`src/rtl/uart_tx_arbiter.sv`:
```
// rtl/uart_tx_arbiter.sv - round-robin per-packet arbiter sharing one UART transmitter
module uart_tx_arbiter #(
  parameter int N_REQ       = 4,
  parameter int TIMEOUT_CYC = 500000
) (
  input  logic               clk,
  input  logic               rst,
  input  logic [N_REQ-1:0]   req_run,
  input  logic [N_REQ-1:0]   req_start,
  input  logic [8*N_REQ-1:0] req_data,
  input  logic               tx_idle,
  output logic [7:0]         tx_data,
  output logic               start_tx,
  output logic [N_REQ-1:0]   req_tx_idle,
  output logic [N_REQ-1:0]   grant,
  output logic               busy,
  output logic               timeout_err,
  output logic               drop_err
);

  localparam int IW = (N_REQ > 1) ? $clog2(N_REQ) : 1;
  localparam int CW = (TIMEOUT_CYC > 1) ? $clog2(TIMEOUT_CYC) : 1;
  localparam logic [CW-1:0] CNT_LAST = CW'(TIMEOUT_CYC - 1);

  typedef enum logic [1:0] {S_IDLE, S_OWN, S_RELEASE} state_e;

  state_e                state_q;
  logic [IW-1:0]         owner_q;
  logic [IW-1:0]         last_owner_q;
  logic [N_REQ-1:0]      grant_q;
  logic [N_REQ-1:0]      pend_q;
  logic [N_REQ-1:0][7:0] pend_data_q;
  logic [7:0]            tx_data_q;
  logic                  start_tx_q;
  logic                  start_d1_q;
  logic                  busy_q;
  logic                  timeout_err_q;
  logic                  drop_err_q;
  logic                  tx_idle_q;
  logic [CW-1:0]         cnt_q;

  logic [N_REQ-1:0]      cand;
  logic [IW-1:0]         rr_idx;
  logic [IW-1:0]         pick_idx;
  logic                  pick_ok;
  logic [7:0]            owner_data;
  logic                  owner_start;
  logic                  owner_pend;
  logic                  owner_run;
  logic                  idle_changed;
  logic                  can_release;
  logic                  timeout_hit;

  // Round-robin search starting at the requester after the last owner; the
  // loop runs backwards so the nearest candidate is the one that sticks.
  always_comb begin
    cand     = req_run | pend_q;
    pick_idx = last_owner_q;
    rr_idx   = '0;
    for (int k = N_REQ; k >= 1; k--) begin
      rr_idx = IW'((int'(last_owner_q) + k) % N_REQ);
      if (cand[rr_idx]) pick_idx = rr_idx;
    end
    pick_ok = (|cand) && tx_idle;
  end

  assign owner_data   = req_data[{owner_q, 3'b000} +: 8];
  assign owner_start  = req_start[owner_q];
  assign owner_pend   = pend_q[owner_q];
  assign owner_run    = req_run[owner_q];
  assign idle_changed = (tx_idle != tx_idle_q);

  // The last start_tx must have had time to pull tx_idle low before we trust it.
  assign can_release = !owner_run && !owner_pend && !owner_start && tx_idle &&
                       !start_tx_q && !start_d1_q;
  assign timeout_hit = (cnt_q == CNT_LAST) && !owner_start && !idle_changed;

  // Arbiter FSM, pending-start buffers and all registered outputs.
  always_ff @(posedge clk) begin
    if (rst) begin
      state_q       <= S_IDLE;
      owner_q       <= '0;
      last_owner_q  <= IW'(N_REQ - 1);
      grant_q       <= '0;
      pend_q        <= '0;
      pend_data_q   <= '0;
      tx_data_q     <= '0;
      start_tx_q    <= 1'b0;
      start_d1_q    <= 1'b0;
      busy_q        <= 1'b0;
      timeout_err_q <= 1'b0;
      drop_err_q    <= 1'b0;
      tx_idle_q     <= 1'b1;
      cnt_q         <= '0;
    end else begin
      start_tx_q    <= 1'b0;
      timeout_err_q <= 1'b0;
      start_d1_q    <= start_tx_q;
      tx_idle_q     <= tx_idle;

      // Non-owner starts are parked; a second one before replay loses a byte,
      // unless the parked one is being replayed on this very grant.
      for (int i = 0; i < N_REQ; i++) begin
        if (req_start[i] && !grant_q[i]) begin
          pend_q[i]      <= 1'b1;
          pend_data_q[i] <= req_data[8*i +: 8];
          if (pend_q[i] && !(state_q == S_IDLE && pick_ok && pick_idx == IW'(i)))
            drop_err_q <= 1'b1;
        end
      end

      case (state_q)
        S_IDLE: begin
          if (pick_ok) begin
            state_q <= S_OWN;
            owner_q <= pick_idx;
            grant_q <= N_REQ'(1) << pick_idx;
            busy_q  <= 1'b1;
            cnt_q   <= '0;
            // Replay lands together with the grant, on the first owned cycle.
            if (pend_q[pick_idx]) begin
              start_tx_q <= 1'b1;
              tx_data_q  <= pend_data_q[pick_idx];
              if (!req_start[pick_idx]) pend_q[pick_idx] <= 1'b0;
            end
          end
        end

        S_OWN: begin
          if (owner_start || idle_changed) cnt_q <= '0;
          else if (cnt_q != CNT_LAST) cnt_q <= cnt_q + 1'b1;

          if (can_release) begin
            state_q <= S_RELEASE;
            grant_q <= '0;
            busy_q  <= 1'b0;
          end else if (timeout_hit) begin
            state_q         <= S_RELEASE;
            grant_q         <= '0;
            busy_q          <= 1'b0;
            timeout_err_q   <= 1'b1;
            pend_q[owner_q] <= 1'b0;
          end else if (owner_pend) begin
            // Buffered byte goes first; a colliding live start takes its slot.
            start_tx_q <= 1'b1;
            tx_data_q  <= pend_data_q[owner_q];
            if (owner_start) pend_data_q[owner_q] <= owner_data;
            else pend_q[owner_q] <= 1'b0;
          end else if (owner_start) begin
            start_tx_q <= 1'b1;
            tx_data_q  <= owner_data;
          end
        end

        S_RELEASE: begin
          last_owner_q <= owner_q;
          state_q      <= S_IDLE;
        end

        default: state_q <= S_IDLE;
      endcase
    end
  end

  assign tx_data     = tx_data_q;
  assign start_tx    = start_tx_q;
  assign grant       = grant_q;
  assign busy        = busy_q;
  assign timeout_err = timeout_err_q;
  assign drop_err    = drop_err_q;
  assign req_tx_idle = ~grant_q | {N_REQ{tx_idle}};

endmodule

```
`config.mk`:
```
export PLATFORM = asap7
export DESIGN_NAME = uart_tx_arbiter
export DESIGN_NICKNAME = d
export VERILOG_FILES = /design/src/rtl/uart_tx_arbiter.sv
export SDC_FILE = /design/constraint.sdc
export NUM_CORES = 1
export LEC_CHECK = 0
export BUFFER_PORTS_ARGS = -buffer_cell BUFx2_ASAP7_75t_R
export CAP_MARGIN = 20
export CORE_MARGIN = 1
export CORE_UTILIZATION = 60
export CORNER = WC
export DETAILED_ROUTE_END_ITERATION = 10
export PLACE_DENSITY = 0.9
export SYNTH_ARGS = -nofsm -noshare
export SYNTH_HDL_FRONTEND = slang
export SYNTH_SLANG_ARGS = --single-unit
```
`constraint.sdc`:
```
# times in ps, capacitances in fF
create_clock -name clk -period 570 [get_ports clk]
set_input_delay 57 -clock clk [delete_from_list [all_inputs] [get_ports clk]]
set_output_delay 57 -clock clk [all_outputs]
set_load 1 [all_outputs]
```
==> results by group, run 1 <==
Outcome
  – Status: finished, final reports clean

Worst setup path
  – Cell mode on critical path: AO21x1
  – Arrival time worst endpoint: between 600 and 700 ps
  – CP max FO: 11
  – CP top delay family: compound AO/OA/AOI/OAI gates
  – Startpoint types: flip-flop
  – Required @ worst endpoint: 638 ps
  – Cell breakdown of the critical path: BUFx2, NOR2x1, AO21x1, AOI221x1, AO21x1, OR3x1, OA211x2, AOI211x1
  – Max stage delay on crit path: 130 ps
  – Slowest-stage cell, CP: DFFHQNx2
  – WP buf/inv: 1
  – CP Capture Type: flip-flop
  – CP Class: flip-flop to flip-flop

Synth
  – Ranking of synthesized cells by area: DFFHQNx1, OA211x2, NAND2x1
  – Post-synthesis adder-cell area fraction: 0%
  – Synth warnings: 1
  – Synth Register Bits: 79
  – Post-Syn Instances: 682
  – Syn Nets: 725
  – XOR/XNOR Fraction of Synth Area: 0.5875%
  – Avg Cell Area, Syn: approximately 0.12 um^2
  – Top cell type by total area after synthesis: DFFHQNx1
  – Netlist cell types: 33
  – Simple-Gate Fraction of Synth Area: 27.11%
  – Post-synthesis sequential area ratio: approximately 28%
  – Share of the synthesized area in the top cell type: 28.13%
  – Complex-gate fraction of the synthesized area: a little over a third
  – Main combinational cell family by area after synthesis: compound AO/OA/AOI/OAI gates
  – Post-Syn Area: 81.90 um^2

Routing
  – DR vias/cell: 8.252
  – Final WL: 1.889 mm
  – DR pass1 iterations: 6
  – WL/cell: 2.332 um
  – Vias post-DR: 6684
  – M4 Wirelength: around 270 um
  – M3 wire len: 920 um
  – DRT M2 WL: 636 um
  – Final ANT Viol Nets: 0
  – DRC viols: 0
  – Starting DRT DRC Count: 129

Final layout
  – Final #Nets: 764
  – Layout overhead on the synthesized area: 8.723%
  – Fill count: 647
  – Inserted Diodes: 0
  – Share of cells above drive strength 1: 36.64%

Clocking
  – Clock-pin slew on the worst setup and hold paths: 45 ps
  – Clock sinks: 79
  – H-Tree Depth: 3
  – CTS tree: built
  – Clk buf depth: 2
  – CTS Root Cell: BUFx4
  – Clock latency on the worst-skew pair: ~100 ps
  – CTS Buf Count: 9
  – PostCTS Resize Cnt: 0

Power and ir drop
  – Sequential power share: 38.1%
  – Peak VDD IR: 1.774 mV
  – Sw frac: 36.00%
  – Pwr/cell area: 4525 nW/um^2
  – P_leak: roughly 0.96 uW
  – Combinational power share: 38.0%
  – Clock share of power: between 20% and 30%
  – Cell Int Power: between 200 and 300 uW
  – Net switching power: 145.0 uW

Floorplan
  – DIE AREA: ~190 um^2
  – Initial Util: 62.20%
  – Die H: 13.68 um
  – Num rows: 42
  – Die X: roughly 14 um
  – Total core area: between 100 and 150 um^2
  – Top Ports: 63

Place
  – Port buffer count: 62
  – Post-DP HPWL: between 1 and 1.5 mm
  – Gp weighted congestion: 0.6083

Global route
  – Largest net degree at the start of global routing: 47
  – Vias in the first global route: 6051
  – Overall Global Routing Usage: 12.17%
  – Gr ovfl total: 0
  – First-pass GRT wire length: 2.993 mm

Flow run
  – Max-Cap Viols: 0

STA
  – Period utilization: 97.81%
  – Crit path time final: 557.5 ps
  – Slew margin rel.: 16.80%
  – Hold slack: 9.527 ps
  – Final setup viols: 0
  – Fmax: between 1500 and 2000 MHz
  – Clock Skew: 9.159 ps
  – Setup tns final: 0 ps
  – Final hold viol count: 0
  – Final Slew Violations: 0
  – Worst-Margin Slew: 266.2 ps
  – RSZ-0062 raised after global routing: no

Worst hold path
  – Hold Crit Class: primary input to flip-flop
[cell usage after synthesis, drive strengths merged]
master	number
AOI211	25
AO211	4
BUF	57
AND2	37
AND3	13
OA31	4
OA211	67
OR4	10
OAI21	15
AND4	28
AOI221	13
DFFHQN	79
AO31	8
AND5	2
OR2	24
OA21	11
AO21	72
NAND2	74
INV	72
XOR2	3
NOR2	32
AOI21	7
NAND3	2
OR3	18
OA33	1
AO33	1
OR5	3
[worst paths after layout]
kind	from	end	slack, ps	cells past startpoint
worst min-delay path	tx_idle	tx_idle_q$_SDFF_PP1_	10	2
worst max register to register	owner_q[0]$_SDFFE_PP0P_	pend_data_q[17]$_SDFF_PP0_	12	8
worst max-delay path	owner_q[0]$_SDFFE_PP0P_	pend_data_q[17]$_SDFF_PP0_	12	8
worst min register to register	cnt_q[14]$_SDFFE_PP0P_	cnt_q[14]$_SDFFE_PP0P_	87	1
[timing repair]
action / in CTS / in global routing
setup endpoints to repair: 0 / 14
hold buffers: 0 / 1
setup buffers: 0 / 3
hold endpoints to repair: 0 / 1
[routing by layer]
layer | track usage (%) | vias up | share of wire [%]
M1 | - | 2491 | -
M2 | 27.32 | 3456 | 34
M6 | 0 | 0 | 0.11
M4 | 3.328 | 69 | 14
M5 | 3.470 | 5 | 3.3
M7 | 0 | - | 0
M3 | 24.91 | 663 | 49
[state kept, by name, indices dropped and copies added, names as in the netlist, 2 cells and up]
| name | cells |
|---|---|
| pend_data_q | 32 |
| cnt_q | 19 |
| tx_data | 8 |
| grant | 4 |
| pend_q | 4 |
| last_owner_q | 2 |
| owner_q | 2 |
| state_q | 2 |
[power groups by stage]
stage               combinational (uW)  clock (uW)  sequential (uW)
floorplan                          129           0              156
global placement                   147           0              158
detailed placement                 149           0              159
CTS                                150        96.9              153
global route                       159         101              154
finish                             153        96.6              153
[area by class of cell]
cell class	count	area (um^2)	area share, %
clock buffers	10	1.356	1.523
well taps	84	2.449	2.751
inverters	72	3.149	3.537
clock inverters	6	1.268	1.425
repair buffers	84	6.182	6.943
flip-flops and latches	79	23.05	25.89
multi-input cells	475	51.58	57.93
[layout by cell type, fill, tap and decap left out, types with 2 or more instances in the layout]
master,count
AND2x2,37
AND4x1,27
OA211x2,67
INVx1,72
OR3x1,17
OAI21x1,15
BUFx3,4
AO21x1,71
DFFHQNx1,78
NAND2x1,74
CKINVDCx5p33,2
AOI21x1,7
NOR2x1,32
INVx6,2
AO31x2,8
OA31x2,4
AO211x2,4
AOI221x1,13
OA21x2,11
XOR2x2,3
AND5x1,2
OR5x1,3
AOI211x1,25
NAND3x1,2
OR4x1,10
OR2x2,24
BUFx2,80
BUFx4,9
AND3x1,12
[metrics by stage]
| stage | area [um^2] | setup WS, ps | util, % | instances | power [uW] |
|---|---|---|---|---|---|
| after floorplan | 81.90 | 43.73 | - | 682 | 285.1 |
| after global placement | 86.04 | 35.21 | 65.35 | 789 | 305.2 |
| after detailed placement | 86.04 | 17.52 | 65.35 | 789 | 308.0 |
| after CTS | 88.66 | 10.56 | 67.34 | 805 | 400.3 |
| after global routing | 89.04 | 3.406 | 67.63 | 810 | 413.8 |
| final | 89.04 | 12.48 | 67.63 | 810 | 402.9 |
[cells by family after synthesis]
family / after synthesis
flops: 79
buf+inv: 129
xor+xnor: 3
simple gates: 243
compound gates: 228
[worst reg2reg max path, stage delays in order (launching register included)]
cell      delay, ps
DFFHQNx2        130
BUFx2            69
NOR2x1           31
AO21x1           37
AOI221x1         29
AO21x1           54
OR3x1            75
OA211x2          76
AOI211x1         26
Note: power is estimated with default switching activity, not from simulation.
==> inputs of run 2 (changes only) <==
--- a/config.mk
+++ b/config.mk
@@ -7,11 +7,13 @@
 export LEC_CHECK = 0
 export BUFFER_PORTS_ARGS = -buffer_cell BUFx2_ASAP7_75t_R
 export CAP_MARGIN = 20
+export CORE_ASPECT_RATIO = 0.5
 export CORE_MARGIN = 1
 export CORE_UTILIZATION = 60
 export CORNER = WC
 export DETAILED_ROUTE_END_ITERATION = 10
 export PLACE_DENSITY = 0.9
+export SLEW_MARGIN = 20
 export SYNTH_ARGS = -nofsm -noshare
 export SYNTH_HDL_FRONTEND = slang
 export SYNTH_SLANG_ARGS = --single-unit
==> run 2 against run 1 <==
Sequential power about the same. Clock power down 3.7%. Count of clock-buffer cells in the layout up 5. Wire length down 3.5%. Combinational power about the same. Register-to-register slack worse by 2 ps. Fmax down 0.32%. Flip-flop and latch count unchanged. Critical endpoint is now start_tx$_SDFF_PP0_.
==> results by group, run 2 (synthesis results as in run 1) <==
Floorplan
  – Total core area: 133.4 um^2
  – Die H: 10.26 um
  – Die X: 18.52 um
  – Top Ports: 63
  – Num rows: 30
  – DIE AREA: 190.1 um^2
  – Initial Util: 61.39%

Worst setup path
  – Cell breakdown of the critical path: INVx1, OA211x2, OA21x2, AND4x2, OR3x1, NAND2x2, AND3x1
  – Required @ worst endpoint: between 600 and 700 ps
  – CP Class: flip-flop to flip-flop
  – Arrival time worst endpoint: 633 ps
  – Max stage delay on crit path: 103 ps
  – CP max FO: 9
  – WP buf/inv: 1
  – Slowest-stage cell, CP: DFFHQNx1
  – CP Capture Type: flip-flop
  – CP top delay family: simple AND/OR/NAND/NOR gates
  – Startpoint types: flip-flop

Routing
  – Starting DRT DRC Count: 210
  – WL/cell: around 2.3 um
  – Final ANT Viol Nets: 0
  – DR vias/cell: 8.366
  – DRC viols: 0
  – Vias post-DR: ~6.6k
  – Final WL: around 1.8 mm
  – DR pass1 iterations: 4

Clocking
  – Hold buffers post-CTS: 0
  – CTS Root Cell: BUFx4
  – Clk buf depth: 2
  – CTS Buf Count: 9
  – # Post-CTS Setup Buffers: 0
  – Clock latency on the worst-skew pair: 94 ps
  – Clock-pin slew on the worst setup and hold paths: 37 ps
  – Clock sinks: 79
  – CTS tree: built
  – H-Tree Depth: 3

Place
  – Dpl ws: 22.10 ps
  – Port buffer count: 62
  – Gp weighted congestion: around 0.66
  – Post-DP HPWL: about 1.4 mm

STA
  – Clock Skew: 6.114 ps
  – Final hold viol count: 0
  – Fmax: 1788 MHz
  – Setup ws final: 10.68 ps
  – Worst-Margin Slew: 223.5 ps
  – Slew margin rel.: 30.15%
  – Period utilization: 98.13%
  – Final Slew Violations: 0
  – Setup tns final: 0 ps
  – Hold slack: roughly 7.6 ps
  – Final setup viols: 0
  – RSZ-0062 raised after global routing: no
  – Crit path time final: 559.3 ps

Power and ir drop
  – P_leak: 0.9678 uW
  – Peak VDD IR: 2.083 mV
  – Pwr/cell area: 4537 nW/um^2

Final layout
  – Layout overhead on the synthesized area: 7.602%
  – Most frequent cells in the layout: BUFx2, DFFHQNx1, NAND2x1, INVx1, AO21x1
  – Largest register FFs: 32
  – Share of cells above drive strength 1: about 37%
  – Largest register by flop count: pend_data_q
  – Final #Nets: between 700 and 800
  – Commonest non-fill, non-tap cell in the layout: BUFx2
  – Fill count: slightly below 700
  – Inserted Diodes: 0

Global route
  – Overall Global Routing Usage: 11.66%
  – Vias in the first global route: around 6.1k
  – Gr ovfl total: 0
  – First-pass GRT wire length: about 2.9 mm
  – Largest net degree at the start of global routing: 35

Flow run
  – Max-Cap Viols: 0

Outcome
  – Status: finished, final reports clean

Worst hold path
  – Hold Crit Class: primary input to flip-flop
==> run 2: changes by cell type in the layout (fill, tap and decap cells not counted), sizes merged <==
cell	before	now
BUF	94	101
CKINVDC	3	0
INV	75	73
NAND2	75	74
==> run 2: area by class of cell <==
cell class / instances / area [um^2] / share of cell area (%)
multi-input cells: 474 / 51.61 / 58.57
clock inverters: 1 / 0.07290 / 0.08273
well taps: 60 / 1.750 / 1.985
clock buffers: 15 / 1.895 / 2.151
inverters: 72 / 3.149 / 3.574
repair buffers: 86 / 6.590 / 7.478
flip-flops and latches: 79 / 23.05 / 26.16
==> run 2: worst reg2reg max path, delay by kind of cell, from the launching register on <==
kind | cells | stage delay (ps)
and+or+nand+nor | 4 | 259
AOI/OAI and AO/OA | 2 | 129
buffers and inverters | 1 | 48
DFF | 1 | 103
==> run 2: per-layer routing <==
metal / vias up / routed length, um / global-route usage (%)
M6: 2 / 3 / 0.1000
M5: 4 / 73 / 3.459
M1: 2492 / - / -
M3: 585 / 910 / 23.98
M4: 80 / 242 / 3.167
M7: - / 4 / 0.2715
M2: 3421 / 587 / 25.69
==> run 2: per-stage QoR <==
stage / power (uW) / instance area, um^2 / std cells / util, %
final: 399.8 / 88.12 / 787 / 66.05
after global routing: 409.4 / 88.12 / 787 / 66.05
after CTS: 396.6 / 87.77 / 785 / 65.79
after detailed placement: 308.8 / 85.80 / 769 / 64.32
after global placement: 305.7 / 85.54 / 767 / 64.12
after floorplan: 285.1 / 81.90 / 682 / -
==> run 2: repair_timing <==
item,4_1_cts,5_1_grt
hold endpoints to repair,0,0
endpoints found under the setup margin,0,4
resized for setup,0,2
==> run 2: path summary, 6_finish.rpt <==
path / from / endpoint / slack [ps] / depth (start not counted)
max: owner_q[1]$_SDFFE_PP0P_ / start_tx$_SDFF_PP0_ / 11 / 7
min: req_start[2] / pend_q[2]$_SDFF_PP0_ / 8 / 3
max reg2reg: owner_q[1]$_SDFFE_PP0P_ / start_tx$_SDFF_PP0_ / 11 / 7
min reg2reg: cnt_q[14]$_SDFFE_PP0P_ / cnt_q[14]$_SDFFE_PP0P_ / 85 / 1
==> run 2: report_power, final <==
| group | leakage [uW] | total (uW) | internal (uW) | switching, uW |
|---|---|---|---|---|
| clock | 0.0348 | 93.0 | 48.7 | 44.3 |
| combinational | 0.718 | 153 | 71.0 | 81.7 |
| sequential | 0.215 | 153 | 144 | 9.18 |
| total | 0.968 | 400 | 264 | 135 |
==> inputs of run 3 (changes only) <==
--- a/config.mk
+++ b/config.mk
@@ -13,6 +13,7 @@
 export CORNER = WC
 export DETAILED_ROUTE_END_ITERATION = 10
 export PLACE_DENSITY = 0.9
+export RECOVER_POWER = 50
 export SLEW_MARGIN = 20
 export SYNTH_ARGS = -nofsm -noshare
 export SYNTH_HDL_FRONTEND = slang
==> run 3 against run 2 <==
Fmax is 0.36% higher. Largest cell class unchanged. Cell count unchanged. Highest routed layer unchanged. Clock power about the same. Critical path type unchanged. Count of clock-buffer cells in the layout unchanged. Utilization about the same. Combinational power hardly changed.
==> results by group, run 3 (synthesis results as in run 1) <==
Outcome
  – Status: finished, final reports clean

Clocking
  – Clock sinks: 79
  – # Post-CTS Setup Buffers: 0
  – CTS Root Cell: BUFx4
  – H-Tree Depth: 3
  – Clock-pin slew on the worst setup and hold paths: 37 ps
  – CTS tree: built
  – CTS Buf Count: 9
  – Clock latency on the worst-skew pair: approximately 94 ps
  – Clk buf depth: 2

Routing
  – DRC viols: 0
  – DR vias/cell: 8.334
  – Vias post-DR: 6559
  – DR pass1 iterations: 4
  – Final WL: 1.826 mm
  – WL/cell: 2.320 um
  – Final ANT Viol Nets: 0
  – Starting DRT DRC Count: between 150 and 200

Floorplan
  – Die X: 18.52 um
  – Num rows: 30
  – Initial Util: ~61%
  – Top Ports: 63
  – DIE AREA: 190.1 um^2
  – Die H: about 10 um
  – Total core area: roughly 130 um^2

Global route
  – Largest net degree at the start of global routing: 35
  – Gr ovfl total: 0
  – First-pass GRT wire length: 2.906 mm
  – Grt M2 use: approximately 26%
  – Vias in the first global route: 6131
  – Gr busiest metal: M2
  – Overall Global Routing Usage: a little under an eighth
  – M3 usage: 23.98%
  – M4 Usage GRT: around 3.2%

STA
  – Hold slack: 7.826 ps
  – Fmax: 1794 MHz
  – Setup tns final: 0 ps
  – Slew margin rel.: 30.10%
  – Final hold viol count: 0
  – Clock Skew: roughly 6.2 ps
  – Crit path time final: 557.3 ps
  – RSZ-0062 raised after global routing: no
  – Period utilization: 97.77%
  – Worst-Margin Slew: 223.7 ps
  – Final setup viols: 0
  – Final Slew Violations: 0

Worst setup path
  – CP Capture Type: flip-flop
  – CP max FO: 9
  – CP Class: flip-flop to flip-flop
  – Worst r2r src: owner_q[1]$_SDFFE_PP0P_
  – Startpoint types: flip-flop
  – Critical Path Start: owner_q[1]$_SDFFE_PP0P_
  – Arrival time worst endpoint: 631 ps
  – Required @ worst endpoint: 643 ps

Power and ir drop
  – P_leak: 0.9673 uW
  – Total power: 399.9 uW
  – Pwr/cell area: 4539 nW/um^2
  – Peak VDD IR: 2.082 mV

Place
  – Post-DP HPWL: 1.400 mm
  – Gp weighted congestion: between 0.6 and 0.7
  – Port buffer count: 62

Worst hold path
  – Hold Crit Class: primary input to flip-flop
  – Hold_sp: req_start[2]

Final layout
  – Fill count: 684
  – Most frequent cells in the layout: BUFx2, DFFHQNx1, NAND2x1, INVx1, AO21x1
  – Largest register by flop count: pend_data_q
  – Core Util, Final: 66.04%
  – Layout overhead on the synthesized area: 7.584%
  – Final #Nets: 765
  – Largest register FFs: 32
  – Commonest non-fill, non-tap cell in the layout: BUFx2
  – Inserted Diodes: 0
  – Share of cells above drive strength 1: 37.14%

Flow run
  – Max-Cap Viols: 0
run 3: cell count changes in the layout (fill, tap and decap cells not counted):
cell,before,now
BUFx3,3,2
BUFx2,81,82
run 3: through the flow:
| step | setup slack, ps | cell area (um^2) | instances |
|---|---|---|---|
| finish | 12.69 | 88.11 | 787 |
| global route | 0.08493 | 88.11 | 787 |
| CTS | 14.54 | 87.77 | 785 |
| global placement | 33.44 | 85.54 | 767 |
| detailed placement | 22.10 | 85.80 | 769 |
| floorplan | 43.73 | 81.90 | 682 |
run 3: worst paths after layout:
check	to	slack [ps]	depth (start not counted)
max	start_tx$_SDFF_PP0_	13	7
min	pend_q[2]$_SDFF_PP0_	8	3
max reg2reg	start_tx$_SDFF_PP0_	13	7
min reg2reg	cnt_q[14]$_SDFFE_PP0P_	86	1
run 3: timing repair:
action / 4_1_cts / 5_1_grt
setup endpoints to repair: 0 / 4
gates resized for setup: 0 / 2
hold buffers: 0 / 0
run 3: layer usage:
metal,wire (um),vias up
M1,-,2492
M2,595,3430
M3,909,548
M4,238,83
M5,75,4
M6,3,2
M7,4,-
run 3: critical path, cell delays in order (launching register included):
cell,delay (ps)
DFFHQNx1,104
INVx1,47
OA211x2,80
OA21x2,47
AND4x2,44
OR3x1,89
NAND2x2,72
AND3x1,49
run 3: power breakdown:
part,switching [uW],internal (uW)
Combinational,81.7,71.0
Sequential,9.21,144
Clock,44.3,48.7
run 3: layout make-up:
cell class / count / area, um^2 / area share [%]
clock buffers: 15 / 1.895 / 2.151
well taps: 60 / 1.750 / 1.986
inverters: 72 / 3.149 / 3.574
clock inverters: 1 / 0.07290 / 0.08274
flip-flops and latches: 79 / 23.05 / 26.16
repair buffers: 86 / 6.576 / 7.463
multi-input cells: 474 / 51.61 / 58.58
